<file path="src/rtl/alarm_bank.sv">
// Multi-channel alarm controller: per-channel arm/ring/snooze FSMs with match-edge
// detection against the running BCD time, shared snooze/stop buttons and a 1 Hz buzzer.
module alarm_bank #(
   parameter  int NUM_ALARMS  = 4,
   parameter  int DIGITS      = 4,
   parameter  int RING_SECS   = 60,
   parameter  int SNOOZE_SECS = 300,
   localparam int ID_W        = (NUM_ALARMS > 1) ? $clog2(NUM_ALARMS) : 1
) (
   input  logic                         uclock,
   input  logic                         rst_n,
   input  logic                         sec_tick,
   input  logic [4*DIGITS-1:0]          t_bcd,
   input  logic [NUM_ALARMS*4*DIGITS-1:0] a_bcd,
   input  logic [NUM_ALARMS-1:0]        arm_btn,
   input  logic                         snooze_btn,
   input  logic                         stop_btn,
   output logic [NUM_ALARMS-1:0]        armed,
   output logic [NUM_ALARMS-1:0]        ringing,
   output logic [NUM_ALARMS-1:0]        snoozing,
   output logic [ID_W-1:0]              ring_id,
   output logic                         buzzer
);

   localparam int TW    = 4*DIGITS;
   localparam int CMAX  = (RING_SECS > SNOOZE_SECS) ? RING_SECS : SNOOZE_SECS;
   localparam int CNT_W = $clog2(CMAX + 1);

   localparam logic [1:0] S_DIS  = 2'd0;
   localparam logic [1:0] S_ARM  = 2'd1;
   localparam logic [1:0] S_RING = 2'd2;
   localparam logic [1:0] S_SNZ  = 2'd3;

   localparam logic [CNT_W-1:0] RING_LAST = CNT_W'(RING_SECS - 1);
   localparam logic [CNT_W-1:0] SNZ_LAST  = CNT_W'(SNOOZE_SECS - 1);

   logic [1:0]            r_state      [NUM_ALARMS];
   logic [CNT_W-1:0]      r_cnt        [NUM_ALARMS];
   logic [NUM_ALARMS-1:0] r_match_prev;
   logic [NUM_ALARMS-1:0] r_arm_prev;
   logic                  r_snz_prev;
   logic                  r_stop_prev;
   logic                  r_any_ring;
   logic                  r_beep_phase;

   logic [1:0]            w_state_nxt  [NUM_ALARMS];
   logic [CNT_W-1:0]      w_cnt_nxt    [NUM_ALARMS];
   logic [NUM_ALARMS-1:0] w_match;
   logic [NUM_ALARMS-1:0] w_mev;
   logic [NUM_ALARMS-1:0] w_arm_edge;
   logic [NUM_ALARMS-1:0] w_armed_nxt;
   logic [NUM_ALARMS-1:0] w_ring_nxt;
   logic [NUM_ALARMS-1:0] w_snz_nxt;
   logic [ID_W-1:0]       w_id_nxt;
   logic                  w_snz_edge;
   logic                  w_stop_edge;
   logic                  w_any_ring_nxt;
   logic                  w_phase_nxt;

   always_comb begin
      for (int k = 0; k < NUM_ALARMS; k++) begin
         w_match[k] = (t_bcd == a_bcd[k*TW +: TW]);
      end
   end

   assign w_mev       = w_match & ~r_match_prev;
   assign w_arm_edge  = arm_btn & ~r_arm_prev;
   assign w_snz_edge  = snooze_btn & ~r_snz_prev;
   assign w_stop_edge = stop_btn & ~r_stop_prev;

   // Branch order encodes priority: arm > stop > snooze > timeout/expiry > match.
   always_comb begin
      for (int k = 0; k < NUM_ALARMS; k++) begin
         w_state_nxt[k] = r_state[k];
         w_cnt_nxt[k]   = r_cnt[k];
         case (r_state[k])
            S_DIS: begin
               if (w_arm_edge[k]) w_state_nxt[k] = S_ARM;
            end
            S_ARM: begin
               if (w_arm_edge[k]) begin
                  w_state_nxt[k] = S_DIS;
               end else if (w_mev[k]) begin
                  w_state_nxt[k] = S_RING;
                  w_cnt_nxt[k]   = '0;
               end
            end
            S_RING: begin
               if (w_arm_edge[k]) begin
                  w_state_nxt[k] = S_DIS;
               end else if (w_stop_edge) begin
                  w_state_nxt[k] = S_ARM;
               end else if (w_snz_edge) begin
                  w_state_nxt[k] = S_SNZ;
                  w_cnt_nxt[k]   = '0;
               end else if (sec_tick) begin
                  if (r_cnt[k] == RING_LAST) begin
                     w_state_nxt[k] = S_ARM;
                     w_cnt_nxt[k]   = '0;
                  end else begin
                     w_cnt_nxt[k]   = r_cnt[k] + CNT_W'(1);
                  end
               end
            end
            S_SNZ: begin
               if (w_arm_edge[k]) begin
                  w_state_nxt[k] = S_DIS;
               end else if (w_stop_edge) begin
                  w_state_nxt[k] = S_ARM;
               end else if (sec_tick) begin
                  if (r_cnt[k] == SNZ_LAST) begin
                     w_state_nxt[k] = S_RING;
                     w_cnt_nxt[k]   = '0;
                  end else begin
                     w_cnt_nxt[k]   = r_cnt[k] + CNT_W'(1);
                  end
               end
            end
            default: w_state_nxt[k] = S_DIS;
         endcase
      end
   end

   // Outputs are registered from the next-state decode so they track state with no extra lag.
   always_comb begin
      w_id_nxt = '0;
      for (int k = 0; k < NUM_ALARMS; k++) begin
         w_armed_nxt[k] = (w_state_nxt[k] != S_DIS);
         w_ring_nxt[k]  = (w_state_nxt[k] == S_RING);
         w_snz_nxt[k]   = (w_state_nxt[k] == S_SNZ);
      end
      for (int k = NUM_ALARMS - 1; k >= 0; k--) begin
         if (w_ring_nxt[k]) w_id_nxt = ID_W'(k);
      end
   end

   assign w_any_ring_nxt = |w_ring_nxt;

   always_comb begin
      w_phase_nxt = r_beep_phase;
      if (w_any_ring_nxt && !r_any_ring) begin
         w_phase_nxt = 1'b1;
      end else if (w_any_ring_nxt && sec_tick) begin
         w_phase_nxt = ~r_beep_phase;
      end
   end

   always_ff @(posedge uclock or negedge rst_n) begin
      if (!rst_n) begin
         for (int k = 0; k < NUM_ALARMS; k++) begin
            r_state[k] <= S_DIS;
            r_cnt[k]   <= '0;
         end
         r_match_prev <= '0;
         r_arm_prev   <= '0;
         r_snz_prev   <= 1'b0;
         r_stop_prev  <= 1'b0;
         r_any_ring   <= 1'b0;
         r_beep_phase <= 1'b0;
         armed        <= '0;
         ringing      <= '0;
         snoozing     <= '0;
         ring_id      <= '0;
         buzzer       <= 1'b0;
      end else begin
         for (int k = 0; k < NUM_ALARMS; k++) begin
            r_state[k] <= w_state_nxt[k];
            r_cnt[k]   <= w_cnt_nxt[k];
         end
         r_match_prev <= w_match;
         r_arm_prev   <= arm_btn;
         r_snz_prev   <= snooze_btn;
         r_stop_prev  <= stop_btn;
         r_any_ring   <= w_any_ring_nxt;
         r_beep_phase <= w_phase_nxt;
         armed        <= w_armed_nxt;
         ringing      <= w_ring_nxt;
         snoozing     <= w_snz_nxt;
         ring_id      <= w_id_nxt;
         buzzer       <= w_phase_nxt & w_any_ring_nxt;
      end
   end

endmodule
</file>
<file path="config.mk">
export PLATFORM = ihp-sg13g2
export DESIGN_NAME = alarm_bank
export DESIGN_NICKNAME = d
export VERILOG_FILES = /design/src/rtl/alarm_bank.sv
export SDC_FILE = /design/constraint.sdc
export NUM_CORES = 1
export LEC_CHECK = 0
export BUFFER_PORTS_ARGS = -buffer_cell sg13g2_buf_2
export CORE_MARGIN = 22
export CORE_UTILIZATION = 50
export CTS_CLUSTER_DIAMETER = 200
export DETAILED_ROUTE_END_ITERATION = 10
export PLACE_DENSITY = 0.79
export SLEW_MARGIN = 20
export SYNTH_ARGS = -nofsm -noshare
export SYNTH_HDL_FRONTEND = slang
export SYNTH_SLANG_ARGS = --single-unit
</file>
<file path="constraint.sdc">
create_clock -name uclock -period 1.8 [get_ports uclock]
set_input_delay 0.36 -clock uclock [delete_from_list [all_inputs] [get_ports uclock]]
set_output_delay 0.36 -clock uclock [all_outputs]
set_load 0.1 [all_outputs]
</file>
<file path="ihp-sg13g2_excerpts/config.mk">
# Some lines of ihp-sg13g2/config.mk
# A value set with ?= is a default, which the design's own settings replace.
export DONT_USE_CELLS += \
sg13g2_lgcp_1 \
sg13g2_sighold \
sg13g2_slgcp_1 \
sg13g2_dfrbp_2
export CORE_MARGIN ?= 17.5
export PLACE_DENSITY ?= 0.65
export MIN_ROUTING_LAYER    ?= Metal2
export MAX_ROUTING_LAYER    ?= Metal5
</file>
<file path="ihp-sg13g2_excerpts/tech.lef">
# Some lines of ihp-sg13g2/lef/sg13g2_tech.lef
LAYER Metal1
  TYPE ROUTING ;
  DIRECTION HORIZONTAL ;
  PITCH 0.42 ;
  WIDTH 0.16 ;
END Metal1
LAYER Metal2
  TYPE ROUTING ;
  DIRECTION VERTICAL ;
  PITCH 0.48 ;
  WIDTH 0.20 ;
END Metal2
LAYER Metal3
  TYPE ROUTING ;
  DIRECTION HORIZONTAL ;
  PITCH 0.42 ;
  WIDTH 0.20 ;
END Metal3
LAYER Metal4
  TYPE ROUTING ;
  DIRECTION VERTICAL ;
  PITCH 0.48 ;
  WIDTH 0.20 ;
END Metal4
LAYER Metal5
  TYPE ROUTING ;
  DIRECTION HORIZONTAL ;
  PITCH 0.42 ;
  WIDTH 0.20 ;
END Metal5
# Some lines of ihp-sg13g2/lef/sg13g2_stdcell.lef
SITE CoreSite
  CLASS CORE ;
  SIZE 0.48 BY 3.78 ;
END CoreSite
</file>
<file path="ihp-sg13g2_excerpts/setRC.tcl">
# Some lines of ihp-sg13g2/setRC.tcl
# Resistance in kohm and capacitance in pF, per um of wire. Final timing uses extracted values instead.
set_layer_rc -layer Metal2 -resistance 2.53519E-03 -capacitance 1.69121E-04
set_layer_rc -layer Metal3 -resistance 1.54329E-03 -capacitance 1.82832E-04
set_layer_rc -layer Metal4 -resistance 6.31424E-04 -capacitance 1.66454E-04
set_layer_rc -layer Metal5 -resistance 6.84051E-04 -capacitance 8.57431E-05
set_wire_rc -signal -resistance 2.07259E-03 -capacitance 1.73072E-04
set_wire_rc -clock -resistance 2.48603E-03 -capacitance 1.44812E-04
</file>
<file path="ihp-sg13g2_excerpts/cells.lib">
/* Parts of the Liberty data used for synthesis and timing (excerpt, values as in the source). It
   holds, for a selection of cell families, the type with the most instances after synthesis of the
   first run. Some cells of the worst setup path after synthesis of the first run are included.
   Delay tables are given for some arcs of that path. Further tables are examples, with their first
   few index points only. Everything else is left out. */
/* ihp-sg13g2/lib/sg13g2_stdcell_typ_1p20V_25C.lib */
library (sg13g2_stdcell_typ_1p20V_25C) {
  delay_model : table_lookup;
  capacitive_load_unit (1,pf);
  leakage_power_unit : "1pW";
  time_unit : "1ns";
  voltage_unit : "1V";
  nom_temperature : 25;
  nom_voltage : 1.2;
  operating_conditions (sg13g2_stdcell_typ_1p20V_25C) {
    process : 1;
    temperature : 25;
    voltage : 1.2;
  }
  lu_table_template (TIMING_DELAY_7x7ds1) {
    variable_1 : input_net_transition;
    variable_2 : total_output_net_capacitance;
  }
  power_lut_template (passive_POWER_7x1ds1) {
    variable_1 : input_transition_time;
  }
  cell (sg13g2_a21oi_2) {
    area : 14.5152;
    pin (Y) {
      direction : "output";
      function : "!((A1*A2)+B1)";
      max_capacitance : 0.6;
      timing () {
        related_pin : "A2";
        timing_sense : negative_unate;
        timing_type : combinational;
        cell_fall (TIMING_DELAY_7x7ds1) {
          index_1 ("0.0186, 0.0966, 0.174, 0.3294, 0.6408, 1.263, 2.5074");
          index_2 ("0.001, 0.0468, 0.078, 0.1296, 0.216, 0.36, 0.6");
          values ( \
            "0.0407251, 0.137925, 0.202065, 0.307787, 0.48467, 0.778815, 1.269", \
            "0.0687005, 0.175312, 0.239961, 0.345859, 0.522582, 0.817359, 1.30722", \
            "0.0866366, 0.20758, 0.274904, 0.381935, 0.558917, 0.853367, 1.34405", \
            "0.11129, 0.26087, 0.336004, 0.449969, 0.630277, 0.925324, 1.41572", \
            "0.144108, 0.344108, 0.436008, 0.566609, 0.763178, 1.06845, 1.56157", \
            "0.187736, 0.467709, 0.587161, 0.751876, 0.984449, 1.32542, 1.84446", \
            "0.247789, 0.635837, 0.80511, 1.02643, 1.32488, 1.7403, 2.3329" \
          );
        }
      }
    }
    pin (A1) {
      direction : "input";
      capacitance : 0.00581304;
    }
    pin (A2) {
      direction : "input";
      capacitance : 0.00608028;
    }
    pin (B1) {
      direction : "input";
      capacitance : 0.00564011;
    }
  }
  cell (sg13g2_and2_1) {
    area : 9.072;
    pin (X) {
      direction : "output";
      function : "(A*B)";
      max_capacitance : 0.3;
      timing () {
        related_pin : "B";
        timing_sense : positive_unate;
        timing_type : combinational;
        cell_fall (TIMING_DELAY_7x7ds1) {
          index_1 ("0.0186, 0.0966, 0.174, 0.3294, 0.6408, 1.263, 2.5074");
          index_2 ("0.001, 0.0234, 0.039, 0.0648, 0.108, 0.18, 0.3");
          values ( \
            "0.0614448, 0.117965, 0.153018, 0.210706, 0.306659, 0.466508, 0.732921", \
            "0.0973659, 0.155017, 0.190214, 0.247848, 0.344, 0.503835, 0.770086", \
            "0.120862, 0.179861, 0.215178, 0.272913, 0.36892, 0.528953, 0.795142", \
            "0.154212, 0.216689, 0.252002, 0.309939, 0.406068, 0.566132, 0.832455", \
            "0.199945, 0.269128, 0.304506, 0.362277, 0.458214, 0.618285, 0.88465", \
            "0.256306, 0.336777, 0.373573, 0.431159, 0.526749, 0.68673, 0.952606", \
            "0.325908, 0.424188, 0.463893, 0.524454, 0.62005, 0.77953, 1.04597" \
          );
        }
      }
    }
    pin (A) {
      direction : "input";
      capacitance : 0.00254256;
    }
    pin (B) {
      direction : "input";
      capacitance : 0.00253612;
    }
  }
  cell (sg13g2_buf_4) {
    area : 14.5152;
    pin (X) {
      direction : "output";
      function : "A";
      max_capacitance : 1.2;
      timing () {
        related_pin : "A";
        timing_sense : positive_unate;
        timing_type : combinational;
        cell_rise (TIMING_DELAY_7x7ds1) {
          index_1 ("0.0186, 0.0966, 0.174, 0.3294, 0.6408, 1.263, 2.5074");
          index_2 ("0.001, 0.0936, 0.156, 0.2592, 0.432, 0.72, 1.2");
          values ( \
            "0.0708627, 0.146472, 0.190494, 0.262318, 0.382614, 0.582578, 0.915767", \
            "0.112562, 0.189354, 0.233147, 0.305124, 0.425221, 0.625319, 0.958699", \
            "0.142069, 0.221334, 0.264958, 0.336668, 0.456993, 0.657009, 0.989728", \
            "0.186016, 0.270647, 0.313167, 0.384914, 0.504516, 0.704125, 1.03711", \
            "0.250398, 0.343617, 0.387176, 0.458528, 0.576566, 0.774763, 1.10751", \
            "0.343592, 0.452729, 0.497676, 0.567669, 0.685707, 0.882699, 1.21466", \
            "0.476174, 0.609273, 0.659483, 0.731131, 0.84833, 1.04444, 1.3752" \
          );
        }
      }
    }
    pin (A) {
      direction : "input";
      capacitance : 0.00370215;
    }
  }
  cell (sg13g2_dfrbpq_1) {
    area : 48.9888;
    cell_leakage_power : 510.516;
    pin (Q) {
      direction : "output";
      function : "IQ";
      max_capacitance : 0.3;
    }
    pin (CLK) {
      direction : "input";
      capacitance : 0.00276968;
      internal_power () {
        rise_power (passive_POWER_7x1ds1) {
          index_1 ("0.0186, 0.0966, 0.174");
          values ( \
            "0.0110468, 0.0106605, 0.0106869" \
          );
        }
      }
    }
    pin (D) {
      direction : "input";
      capacitance : 0.00141962;
    }
    pin (RESET_B) {
      direction : "input";
      capacitance : 0.00508666;
    }
    ff (IQ,IQN) {
      clear : "RESET_B'";
      clocked_on : "CLK";
      next_state : "D";
    }
  }
  cell (sg13g2_nand2_1) {
    area : 7.2576;
    cell_leakage_power : 81.2456;
    pin (Y) {
      direction : "output";
      function : "!(A*B)";
      max_capacitance : 0.3;
    }
    pin (A) {
      direction : "input";
      capacitance : 0.00288593;
    }
    pin (B) {
      direction : "input";
      capacitance : 0.00297812;
    }
  }
  cell (sg13g2_nor2_1) {
    area : 7.2576;
    cell_leakage_power : 82.9235;
    pin (Y) {
      direction : "output";
      function : "!(A+B)";
      max_capacitance : 0.3;
    }
    pin (A) {
      direction : "input";
      capacitance : 0.00304068;
    }
    pin (B) {
      direction : "input";
      capacitance : 0.00291906;
    }
  }
  cell (sg13g2_o21ai_1) {
    area : 9.072;
    cell_leakage_power : 126.64;
    pin (Y) {
      direction : "output";
      function : "!((A1+A2)*B1)";
      max_capacitance : 0.3;
    }
    pin (A1) {
      direction : "input";
      capacitance : 0.00337155;
    }
    pin (A2) {
      direction : "input";
      capacitance : 0.0033406;
    }
    pin (B1) {
      direction : "input";
      capacitance : 0.00320963;
    }
  }
}
</file>
== Yosys cells after proc, flatten, opt, wreduce, memory -nomap -nowiden ==
Cells that the tools add are included.

* Output and inout bits: 15
* Bits in registers: 71
* Word-level logic and storage cells: 223
* Bits of input ports: 89

* Eq/ne operators: 64
* Mux-type cells: 106
* Reduce and logical (&&, ||, !) cells: 20
* Bitwise operators: 10
* Add/subtract/negate cells: 4

{| class="wikitable"
|+ Operators by type and width
! cell !! count
|-
| $mux 9 || 44
|-
| $pmux 9 s3 || 4
|-
| $mux 2 || 52
|-
| $eq 16x16->1 || 4
|-
| $ne 2x2->1 const B || 28
|-
| $add 9x1->9 const B || 4
|-
| $eq 9x6->1 const B || 4
|-
| $eq 9x9->1 const B || 4
|-
| $reduce_and 9->1 || 4
|-
| $eq 2x2->1 const B || 16
|-
| $pmux 2 s4 || 4
|-
| $ne 3x3->1 const B || 4
|-
| $reduce_bool 3->1 || 4
|-
| $and 4x4->4 || 2
|-
| $eq 2x1->1 const B || 4
|-
| $logic_not 2->1 || 4
|-
| $not 4->4 || 2
|-
| $reduce_bool 2->1 || 4
|-
| $reduce_or 4->1 || 1
|-
| $and 1x1->1 || 3
|-
| $not 1->1 || 3
|-
| $logic_and 1x1->1 || 2
|-
| $mux 1 || 2
|-
| $logic_not 1->1 || 1
|}

== Depth between registers and ports, before layout ==
Gate-level depths: netlist of the first run.

* Depth after elaboration: 13
* Mapped depth: 12
* Depth with buffers taken out: 10

== Worst setup path before layout of the first run ==
OpenSTA, ideal clock, no wires.

* Path type: input port to flip-flop
* Start point: input port sec_tick
* End point: register r_beep_phase
* Data required time: 1.684 ns
* Library setup time: 0.116 ns
* Data arrival time: 1.581 ns
* Slack: 0.103 ns
* Buffers on the path: 2
* Stages: 11
* Cells stage by stage: buf_4 -> inv_1 -> nor4_1 -> a21oi_2 -> o21ai_1 -> inv_2 -> and2_1 -> buf_4 -> or4_2 -> mux2_1 -> and2_1

{| class="wikitable"
|+ RTL lines
! what !! RTL line !! text
|-
| start: declaration || 12 || <nowiki>input logic sec_tick,</nowiki>
|-
| end signal: assignment || 175 || <nowiki>r_beep_phase <= w_phase_nxt;</nowiki>
|-
| end: declaration || 44 || <nowiki>logic r_beep_phase;</nowiki>
|}

== Worst setup path in the final report of the first run ==
* Start point: register r_cnt[9] (netlist name)
* End point: register r_beep_phase

* Longest elaborated chain between the ends: 12
* Elaborated cells on any way between the ends: 18
* Those cells by class: eq/ne (3); mux (12); reduce/logical (3)

{| class="wikitable"
|+ Ends and longest elaborated chain
! what !! RTL line !! text
|-
| start: declaration || 38 || <nowiki>logic [CNT_W-1:0] r_cnt [NUM_ALARMS];</nowiki>
|-
| start signal: indexed assignment || 168 || <nowiki>r_cnt[k] <= w_cnt_nxt[k];</nowiki>
|-
| $eq 9x6->1 || 97 || <nowiki>if (r_cnt[k] == RING_LAST) begin</nowiki>
|-
| $mux 2 || 97 ||
|-
| $mux 2 || 96 || <nowiki>end else if (sec_tick) begin</nowiki>
|-
| $mux 2 || 93 || <nowiki>end else if (w_snz_edge) begin</nowiki>
|-
| $mux 2 || 91 || <nowiki>end else if (w_stop_edge) begin</nowiki>
|-
| $mux 2 || 89 || <nowiki>if (w_arm_edge[k]) begin</nowiki>
|-
| $pmux 2 s4 * || 76 || <nowiki>case (r_state[k])</nowiki>
|-
| $eq 2x2->1 * || 129 || <nowiki>w_ring_nxt[k] = (w_state_nxt[k] == S_RING);</nowiki>
|-
| net w_ring_nxt[2] || 52 || <nowiki>logic [NUM_ALARMS-1:0] w_ring_nxt;</nowiki>
|-
| $reduce_or 4->1 * || 137 || <nowiki>assign w_any_ring_nxt = |w_ring_nxt;</nowiki>
|-
| net w_any_ring_nxt || 57 || <nowiki>logic w_any_ring_nxt;</nowiki>
|-
| $logic_and 1x1->1 || 143 || <nowiki>end else if (w_any_ring_nxt && sec_tick) begin</nowiki>
|-
| $mux 1 || 143 ||
|-
| $mux 1 * || 141 || <nowiki>if (w_any_ring_nxt && !r_any_ring) begin</nowiki>
|-
| net w_phase_nxt || 58 || <nowiki>logic w_phase_nxt;</nowiki>
|}

The timed path passes the listed nets; every way through them passes the cells marked *.
A chain may end at the register's enable or synchronous reset.

== Use of the excerpt's cells after synthesis of the first run ==
{| class="wikitable"
|+ Instances and area
! library cell !! count !! area of all instances (sq um)
|-
| dfrbpq_1 || 71 || 3478.2
|-
| o21ai_1 || 70 || 635.0
|-
| nand2_1 || 41 || 297.6
|-
| nor2_1 || 41 || 297.6
|-
| and2_1 || 17 || 154.2
|-
| buf_4 || 5 || 72.6
|-
| a21oi_2 || 1 || 14.5
|-
| types not in the excerpt (28) || 277 || 3137.0
|-
| all cells || 523 || 8086.7
|}

== Cell delays on the worst setup path before layout of the first run ==
OpenSTA, ideal clock, no wires.

* Path type: input port to flip-flop
* Arrival at the input port: 0.3600 ns

{| class="wikitable"
|+ Arcs
! library cell !! pins !! edge in and out !! input slew (ns) !! load capacitance (pF) !! cell delay (ns)
|-
| buf_4 || A to X || rise to rise || 0.0000 || 0.0246 || 0.0801
|-
| inv_1 || A to Y || rise to fall || 0.0409 || 0.0096 || 0.0486
|-
| nor4_1 || A to Y || fall to rise || 0.0394 || 0.0062 || 0.1842
|-
| a21oi_2 || A2 to Y || rise to fall || 0.1683 || 0.0033 || 0.0913
|-
| o21ai_1 || A1 to Y || fall to rise || 0.0504 || 0.0119 || 0.1556
|-
| inv_2 || A to Y || rise to fall || 0.1534 || 0.0039 || 0.0471
|-
| and2_1 || B to X || fall to fall || 0.0334 || 0.0036 || 0.0747
|-
| buf_4 || A to X || fall to fall || 0.0248 || 0.0101 || 0.0717
|-
| or4_2 || A to X || fall to fall || 0.0232 || 0.0090 || 0.2516
|-
| mux2_1 || S to X || fall to rise || 0.0621 || 0.0026 || 0.1390
|-
| and2_1 || B to X || rise to rise || 0.0311 || 0.0014 || 0.0771
|}

* Data arrival time: 1.5811 ns
* Data required time: 1.6841 ns
* Slack: 0.1030 ns

==> results.sh, run 1 <==
export IMPL_status="finished with violations"
export IMPL_violations="fanout limit"
export IMPL_r2r_start="r_cnt[9]"
export IMPL_max_freq_mhz=605
export IMPL_cpPeakStageDelay_ps=260
export IMPL_fin_util=0.613
export IMPL_metal2_length_mm=10.5
export IMPL_min_period_over_period=0.918
export IMPL_grt_pass1_vias=4372
export IMPL_grt_busiest_layer="Metal2"
export IMPL_syn_mean_instance_area_um2=15.5
export IMPL_cts_tree="done"
export IMPL_finalHoldViolCount=0
export IMPL_synth_area_leaders="dfrbpq_1, o21ai_1, xnor2_1"
export IMPL_grt_use_metal4=0.00564
export IMPL_layout_min_cycle_time_ps=1650
export IMPL_metal3_length_mm=6.56
export IMPL_htreeDepth=4
export IMPL_grt_overflow=0
export IMPL_grt_first_pass_wirelength_mm=28.0
export IMPL_synth_xor_area_frac=0.122
export IMPL_slowest_stage="nor4_2"
export IMPL_clk_latency_ps=340
export IMPL_yosys_most_used_dff="dfrbpq_1"
export IMPL_yosysSeqAreaShare=0.430
export IMPL_clockBufferDepth=2
export IMPL_firstDrtPassIters=4
export IMPL_worstPathArrival_ps=1880
export IMPL_wl_metal4_um=609
export IMPL_metal3_usage=0.113
export IMPL_rrSetupSlack_ps=150
export IMPL_hpwlAfterDp_mm=14.5
export IMPL_netlist_top_cells_count="dfrbpq_1, o21ai_1, nand2_1, nor2_1, xnor2_1"
export IMPL_yosys_area_top_type="dfrbpq_1"
export IMPL_hold_class="in2reg"
export IMPL_cellLeakagePower_nw=435
export IMPL_postCtsSetupRepairBufs=0
export IMPL_synth_comb_area_leader="simple AND/OR/NAND/NOR gates"
export IMPL_synth_cell_types=35
export IMPL_rsz0062_at_grt="false"
export IMPL_fp_dieW_um=171
export IMPL_cts_made_buffers=17
export IMPL_track_usage=0.0847
export IMPL_worst_pin_slew_ps=305
export IMPL_drt_initial_drc_count=275
export IMPL_wl_mm=17.7
export IMPL_required_ps=2030
export IMPL_power_density_mw_per_mm2=382
export IMPL_min_to="r_arm_prev[1]"
export IMPL_postRouteAntennaNets=0
export IMPL_fin_tns_setup_ps=0
export IMPL_drv_fanout=1
export IMPL_synth_top_area_share=0.430
export IMPL_gp_congestion=0.491
export IMPL_grt_max_degree=17
export IMPL_synth_seq_cells=71
export IMPL_synth_area_mux_share=0.0114
export IMPL_ir_worst_vdd_v=0.00832
export IMPL_fin_hold_ws_ps=113
export IMPL_dieArea_mm2=0.0293
export IMPL_hold_start="arm_btn[1]"
export IMPL_cts_hold_buffers_added=0
export IMPL_rows=33
export IMPL_r2r_end="r_beep_phase"
export IMPL_fin_area_mm2=0.00969
export IMPL_wire_per_inst_um=25.7
export IMPL_min_path_cells=1
export IMPL_synth_compound_area_frac=0.133
export IMPL_relSlewSlack=0.878
export IMPL_yosysWarnings=1
export IMPL_io_pins=104
export IMPL_path_buf_inv=1
export IMPL_drive_gt1_frac=0.217
export IMPL_clock_sinks=71
export IMPL_coreArea_mm2=0.0158
export IMPL_netlist_area_mm2=0.00809
export IMPL_clock_skew_ps=6.20
export IMPL_dpl_cell_area_mm2=0.00924
export IMPL_critPathMaxFanout=5
export IMPL_cts_root_buf="buf_4"
export IMPL_taps=0
export IMPL_pre_cts_slack_ps=-76.8
export IMPL_drc_errors=0
export IMPL_die_h_um=171
export IMPL_syn_nets=612
export IMPL_crit_path_start_kind="flop"
export IMPL_maxCapViolCount=0
export IMPL_synth_most_common_cell="dfrbpq_1"
export IMPL_antenna_found_initial=0
export IMPL_diodes=0
export IMPL_syn_inst=523
export IMPL_clk_pin_slew_ps=30
export IMPL_setup_ws_ps=147
export IMPL_grt_use_metal2=0.236
export IMPL_fin_nets=768
export IMPL_endpoint_kind="flop"
export IMPL_slew_violations=0
export IMPL_criticalPathCategory="reg2reg"
export IMPL_setup_violations=0
export IMPL_areaGrowthSynthToFinish_pct=19.9
export IMPL_avgViaCountPerCell=6.18
export IMPL_cp_top_family="simple AND/OR/NAND/NOR gates"
export IMPL_vias=4240
export IMPL_io_buffers=103
export IMPL_synth_simple_gate_area_share=0.256
export IMPL_crit_path_cell_trace="nand2_1, nor4_2, a21oi_1, o21ai_1, nand2b_1, inv_1, or4_2, mux2_1, and2_1"
export IMPL_start_util=0.512
export IMPL_reg2regPathDepth=9
-- layout make-up --
type / count / area, µm²
multi-input cells: 404 / 4240
repair buffers: 161 / 1410
inverters: 24 / 132
flip-flops and latches: 71 / 3480
clock buffers: 17 / 392
clock inverters: 9 / 49.0
fillers: 845 / 6110
-- worst register-to-register path, stage delays in order (launching register included) --
cell      delay, ps
dfrbpq_1        220
nand2_1         150
nor4_2          260
a21oi_1         140
o21ai_1         140
nand2b_1        110
inv_1            50
or4_2           240
mux2_1          150
and2_1           80
-- worst max-delay path by stage --
| stage | start | endpoint | slack (ps) | depth (start not counted) |
|---|---|---|---|---|
| after floorplan | sec_tick | r_beep_phase | 100 | 11 |
| after global placement | t_bcd[2] | r_cnt[17] | -30 | 10 |
| after detailed placement | t_bcd[6] | r_cnt[17] | -80 | 10 |
| after CTS | r_cnt[9] | r_beep_phase | 160 | 9 |
| after global routing | r_cnt[9] | r_beep_phase | 20 | 9 |
| final | r_cnt[9] | r_beep_phase | 150 | 9 |
-- report_power, final --
group	switching, mW	internal [mW]	total, mW
logic	0.225	0.156	0.381
registers	0.0229	2.17	2.19
clock network	0.446	0.685	1.13
-- metal layers --
| layer | part of all wire | up-vias |
|---|---|---|
| Metal5 | 0 | - |
| Metal2 | 0.59 | 1962 |
| Metal1 | - | 2173 |
| Metal3 | 0.37 | 105 |
| Metal4 | 0.034 | 0 |
-- registers in the layout, indices dropped and copies added (netlist names), 2 cells and up --
name and cells:
armed 4, r_arm_prev 4, r_cnt 36, r_match_prev 4, r_state 8, ring_id 2
ringing 4, snoozing 4
-- cells in the final DEF (no fill, tap or decap), types with 6 or more instances in the layout --
cell and n:
nor2_1 41, xor2_1 32, nand4_1 11, xnor2_1 36, and2_1 17, nand3b_1 11
nor3_1 12, inv_1 32, nand2_1 41, nor2b_1 14, nand2b_1 23, nor4_2 6
o21ai_1 70, nor4_1 16, a21o_1 9, buf_2 115, buf_1 42, nand3_1 12
a221oi_1 7, buf_8 16, a21oi_1 20, dfrbpq_1 71
-- cells by family (layout without fill, tap and decap cells) --
| family | Yosys count | count (layout) |
|---|---|---|
| AOI/OAI and AO/OA | 110 | 110 |
| muxes | 5 | 5 |
| DFF | 71 | 71 |
| buffers and inverters | 48 | 211 |
| and+or+nand+nor | 221 | 221 |
| xor gates and xnor gates | 68 | 68 |
-- timing repair --
action                                  4_1_cts  5_1_grt
endpoints found under the hold margin         0        0
endpoints found under the setup margin        0        1
gates resized for setup                       0        1
-- metrics by stage --
step,total power [mW],std cells
after global placement,2.58,660
after CTS,3.72,686
after detailed placement,2.59,660
after global routing,3.82,686
after floorplan,2.42,523
final,3.71,686
Power figures use the tool's default switching activity.
==> run 2, diff against run 1 <==
==> constraint.sdc (replaced) <==
create_clock -name uclock -period 2.1 [get_ports uclock]
set_input_delay 0.42 -clock uclock [delete_from_list [all_inputs] [get_ports uclock]]
set_output_delay 0.42 -clock uclock [all_outputs]
set_load 0.1 [all_outputs]
==> run 2 against run 1 <==
Compared with the run above: the run still ends with fanout limit unresolved; flip-flop and latch count stayed put; register-to-register slack better by 220 ps; die area stayed put; total power is 15% lower; hold slack better by 62 ps; clock power is 15% lower; combinational power is 17% lower; largest cell class unchanged; largest power group unchanged.
==> results.sh, run 2 (synthesized netlist as in run 1, its figures left out) <==
export IMPL_die_h_um=171
export IMPL_post_cts_resized=0
export IMPL_p_int_mw=2.58
export IMPL_hold_start="arm_btn[1]"
export IMPL_maxCapViolCount=0
export IMPL_drv_fanout=1
export IMPL_endpoint_kind="flop"
export IMPL_final_cell_mix="buf_2, dfrbpq_1, o21ai_1"
export IMPL_htreeDepth=4
export IMPL_rrSetupSlack_ps=370
export IMPL_taps=0
export IMPL_critPathLaunch="t_bcd[13]"
export IMPL_grt_max_degree=17
export IMPL_max_freq_mhz=569
export IMPL_critPathMaxFanout=4
export IMPL_crit_path_start_kind="input port"
export IMPL_sw_frac_of_total=0.185
export IMPL_clk_pin_slew_ps=30
export IMPL_layout_min_cycle_time_ps=1760
export IMPL_relSlewSlack=0.874
export IMPL_seqPwrFrac=0.594
export IMPL_min_path_cells=1
export IMPL_cts_tree="done"
export IMPL_setup_violations=0
export IMPL_start_util=0.512
export IMPL_grt_overflow=0
export IMPL_track_usage=0.0812
export IMPL_diodes=0
export IMPL_drt_initial_drc_count=179
export IMPL_clock_sinks=71
export IMPL_clk_latency_ps=340
export IMPL_rsz0062_at_grt="false"
export IMPL_postCtsSetupRepairBufs=0
export IMPL_status="finished with violations"
export IMPL_drc_errors=0
export IMPL_vias=4155
export IMPL_placed_cells=636
export IMPL_wl_mm=17.2
export IMPL_top_regs="r_cnt x36, r_state x8"
export IMPL_slew_violations=0
export IMPL_layout_commonest_cell="buf_2"
export IMPL_cts_hold_buffers_added=0
export IMPL_dieArea_mm2=0.0293
export IMPL_fin_nets=744
export IMPL_power_density_mw_per_mm2=334
export IMPL_clockBufferDepth=2
export IMPL_drive_gt1_frac=0.199
export IMPL_io_buffers=103
export IMPL_cts_made_buffers=17
export IMPL_hpwlAfterDp_mm=14.1
export IMPL_gp_congestion=0.495
export IMPL_hold_class="in2reg"
export IMPL_largest_reg_flops=36
export IMPL_clock_skew_ps=7.05
export IMPL_regMostFlops="r_cnt"
export IMPL_total_power_mw=3.16
export IMPL_r2r_start="r_cnt[0]"
export IMPL_p_sw_mw=0.585
export IMPL_avgViaCountPerCell=6.28
export IMPL_min_period_over_period=0.837
export IMPL_antenna_found_initial=0
export IMPL_fin_tns_setup_ps=0
export IMPL_worstPathArrival_ps=1980
export IMPL_required_ps=2330
export IMPL_worst_pin_slew_ps=317
export IMPL_firstDrtPassIters=4
export IMPL_reg2regPathDepth=8
export IMPL_fp_dieW_um=171
export IMPL_areaGrowthSynthToFinish_pct=17.0
export IMPL_finalHoldViolCount=0
export IMPL_fin_cells=662
export IMPL_violations="fanout limit"
export IMPL_criticalPathCategory="in2reg"
export IMPL_p_comb_frac=0.100
export IMPL_pwr_share_clk=0.305
export IMPL_grt_first_pass_wirelength_mm=26.6
export IMPL_wire_per_inst_um=26.0
export IMPL_cts_root_buf="buf_4"
export IMPL_fin_util=0.598
export IMPL_grt_pass1_vias=4094
export IMPL_io_pins=104
export IMPL_postRouteAntennaNets=0
export IMPL_cellLeakagePower_nw=442
export IMPL_coreArea_mm2=0.0158
export IMPL_rows=33
export IMPL_ir_worst_vdd_v=0.00765
## run 2: worst paths after layout
kind | end
min in group asynchronous | r_state[5]
hold reg to reg | r_cnt[20]
max in group asynchronous | armed[3]
hold / removal | r_arm_prev[1]
setup / recovery | r_beep_phase
setup reg to reg | r_beep_phase
## run 2: cell type report
cell class,count,area [µm²]
Sequential cell,71,3480
Clock inverter,9,49.0
Timing Repair Buffer,137,1180
Fill cell,876,6350
Clock buffer,17,392
Multi-Input combinational cell,404,4230
Inverter,24,132
## run 2: power by group through the flow
stage	sequential, mW	combinational, mW	clock, mW
floorplan	1.94	0.140	0
global placement	1.90	0.305	0
detailed placement	1.90	0.314	0
CTS	1.88	0.316	0.987
global route	1.88	0.342	1.03
finish	1.88	0.318	0.965
## run 2: per-layer routing
layer	vias up	routed length (µm)	global-route usage
Metal1	2124	-	-
Metal2	1888	10000	0.231
Metal3	141	6260	0.105
Metal4	2	883	0.00438
Metal5	-	7	0
## run 2: worst max-delay path, cell delays in order
cell and delay (ps):
buf_2 100, xor2_1 110, nor4_1 230, nand4_1 290
buf_1 140, o21ai_1 140, and3_1 190, or4_2 120
mux2_1 160, and2_1 70
## run 2: per-stage QoR
| step | cell area, µm² | hold slack [ps] | setup slack, ps |
|---|---|---|---|
| 6_report | 9460 | 175 | 343 |
| 5_1_grt | 9460 | 138 | 276 |
| 4_1_cts | 9460 | 166 | 366 |
| 3_5_place_dp | 9020 | 301 | 13.3 |
| 2_1_floorplan | 8090 | 279 | 343 |
| 3_3_place_gp | 9020 | 295 | 35.2 |
==> run 3, diff against run 2 <==
--- a/config.mk
+++ b/config.mk
@@ -10,7 +10,7 @@
 export CORE_UTILIZATION = 50
 export CTS_CLUSTER_DIAMETER = 200
 export DETAILED_ROUTE_END_ITERATION = 10
-export PLACE_DENSITY = 0.79
+export PLACE_DENSITY = 0.83
 export SLEW_MARGIN = 20
 export SYNTH_ARGS = -nofsm -noshare
 export SYNTH_HDL_FRONTEND = slang
==> constraint.sdc (replaced) <==
create_clock -name uclock -period 1.52 [get_ports uclock]
set_input_delay 0.304 -clock uclock [delete_from_list [all_inputs] [get_ports uclock]]
set_output_delay 0.304 -clock uclock [all_outputs]
set_load 0.1 [all_outputs]
==> run 3 against run 2 <==
Compared with the run above: critical endpoint unchanged; the flow finishes with violations (fanout limit, setup timing); global-route usage grew 0.62 points; design area grew 7.2%; combinational power grew 49%; clock skew is essentially flat.
==> results.sh, run 3 (synthesized netlist as in run 1, its figures left out) <==
export IMPL_dpl_cell_area_mm2=0.00955
export IMPL_grt_use_metal2=0.247
export IMPL_fin_cells=736
export IMPL_drt_initial_drc_count=279
export IMPL_fin_area_mm2=0.0101
export IMPL_worst_pin_slew_ps=292
export IMPL_placed_cells=701
export IMPL_hpwlAfterDp_mm=14.8
export IMPL_wire_per_inst_um=25.3
export IMPL_final_cell_mix="buf_2, buf_1, o21ai_1, dfrbpq_1, nand2_1"
export IMPL_grt_pass1_vias=4483
export IMPL_areaGrowthSynthToFinish_pct=25.3
export IMPL_io_buffers=103
export IMPL_slew_violations=0
export IMPL_clk_pin_slew_ps=30
export IMPL_fp_dieW_um=171
export IMPL_grt_overflow=0
export IMPL_relSlewSlack=0.884
export IMPL_diodes=0
export IMPL_drv_fanout=1
export IMPL_maxCapViolCount=0
export IMPL_coreArea_mm2=0.0158
export IMPL_hold_class="in2reg"
export IMPL_cts_root_buf="buf_4"
export IMPL_dieArea_mm2=0.0293
export IMPL_violations="fanout limit, setup timing"
export IMPL_fin_hold_ws_ps=62.7
export IMPL_metal3_usage=0.117
export IMPL_cts_made_buffers=17
export IMPL_max_freq_mhz=646
export IMPL_critPathMaxFanout=3
export IMPL_drc_errors=0
export IMPL_layout_min_cycle_time_ps=1550
export IMPL_rrSetupSlack_ps=-30
export IMPL_regMostFlops="r_cnt"
export IMPL_start_util=0.512
export IMPL_clk_latency_ps=340
export IMPL_track_usage=0.0874
export IMPL_grt_use_metal4=0.00157
export IMPL_clockBufferDepth=2
export IMPL_htreeDepth=4
export IMPL_worstPathArrival_ps=1770
export IMPL_layout_commonest_cell="buf_2"
export IMPL_fin_tns_setup_ps=-27.9
export IMPL_clock_sinks=71
export IMPL_ir_worst_vdd_v=0.00597
export IMPL_clock_skew_ps=6.83
export IMPL_drive_gt1_frac=0.216
export IMPL_criticalPathCategory="reg2reg"
export IMPL_firstDrtPassIters=4
export IMPL_total_power_mw=4.42
export IMPL_fin_nets=818
export IMPL_crit_path_start_kind="flop"
export IMPL_setup_violations=1
export IMPL_rsz0062_at_grt="true"
export IMPL_die_h_um=171
export IMPL_io_pins=104
export IMPL_cellLeakagePower_nw=417
export IMPL_cts_hold_buffers_added=0
export IMPL_status="finished with violations"
export IMPL_endpoint_kind="flop"
export IMPL_grt_max_degree=17
export IMPL_grt_busiest_layer="Metal2"
export IMPL_fin_util=0.641
export IMPL_top_regs="r_cnt x36, r_state x8"
export IMPL_postRouteAntennaNets=0
export IMPL_setup_ws_ps=-27.9
export IMPL_wl_mm=18.6
export IMPL_min_period_over_period=1.02
export IMPL_largest_reg_flops=36
export IMPL_taps=0
export IMPL_vias=4558
export IMPL_cts_tree="done"
export IMPL_antenna_found_initial=0
export IMPL_avgViaCountPerCell=6.19
export IMPL_pre_cts_slack_ps=-367
export IMPL_gp_congestion=0.497
export IMPL_finalHoldViolCount=0
export IMPL_power_density_mw_per_mm2=436
export IMPL_rows=33
export IMPL_grt_first_pass_wirelength_mm=29.0
export IMPL_required_ps=1740
run 3: cell types whose count changed in the layout (fill, tap and decap cells not counted), moves of 2 or more:
cell / before / now
nor4_1: 17 / 12
buf_4: 1 / 4
buf_2: 103 / 115
nor4_2: 5 / 10
nor3_1: 12 / 10
nor3_2: 2 / 4
nor2_2: 1 / 3
buf_1: 34 / 92
nor2_1: 41 / 39
run 3: worst max-delay path, cell delays in order, from the launching register on:
cell	delay [ps]
dfrbpq_2	190
nand3b_1	120
nor4_2	220
a21oi_1	120
o21ai_1	160
nand2b_1	120
inv_2	40
or4_2	240
mux2_1	150
and2_1	80
run 3: layout make-up:
type / instances / area [µm²]
clock buffers: 17 / 392
repair buffers: 211 / 1780
multi-input cells: 404 / 4300
flip-flops and latches: 71 / 3480
fillers: 789 / 5670
inverters: 24 / 134
clock inverters: 9 / 49.0
run 3: path summary, 6_finish.rpt:
kind,startpoint,to,depth (start not counted)
max,r_cnt[17],r_beep_phase,9
min,arm_btn[1],r_arm_prev[1],1
max reg2reg,r_cnt[17],r_beep_phase,9
min reg2reg,r_cnt[24],r_cnt[24],1
max in group asynchronous,rst_n,snoozing[1],3
min in group asynchronous,rst_n,r_cnt[18],1
run 3: report_power, final:
part	internal, mW	total [mW]	switching [mW]
Sequential	2.57	2.60	0.0267
Clock	0.810	1.34	0.533
Combinational	0.198	0.475	0.277
run 3: what timing repair did:
action                     in CTS  in global routing
pin swaps                       3                 16
resized for setup               2                 10
setup buffers                   2                  7
setup endpoints to repair       3                 32
run 3: metal layers:
layer | vias to the layer above | wire, µm | part of all wire
Metal4 | 2 | 1070 | 0.058
Metal3 | 183 | 6890 | 0.37
Metal2 | 2097 | 10600 | 0.57
Metal1 | 2276 | - | -
Metal5 | - | 34 | 0.0018
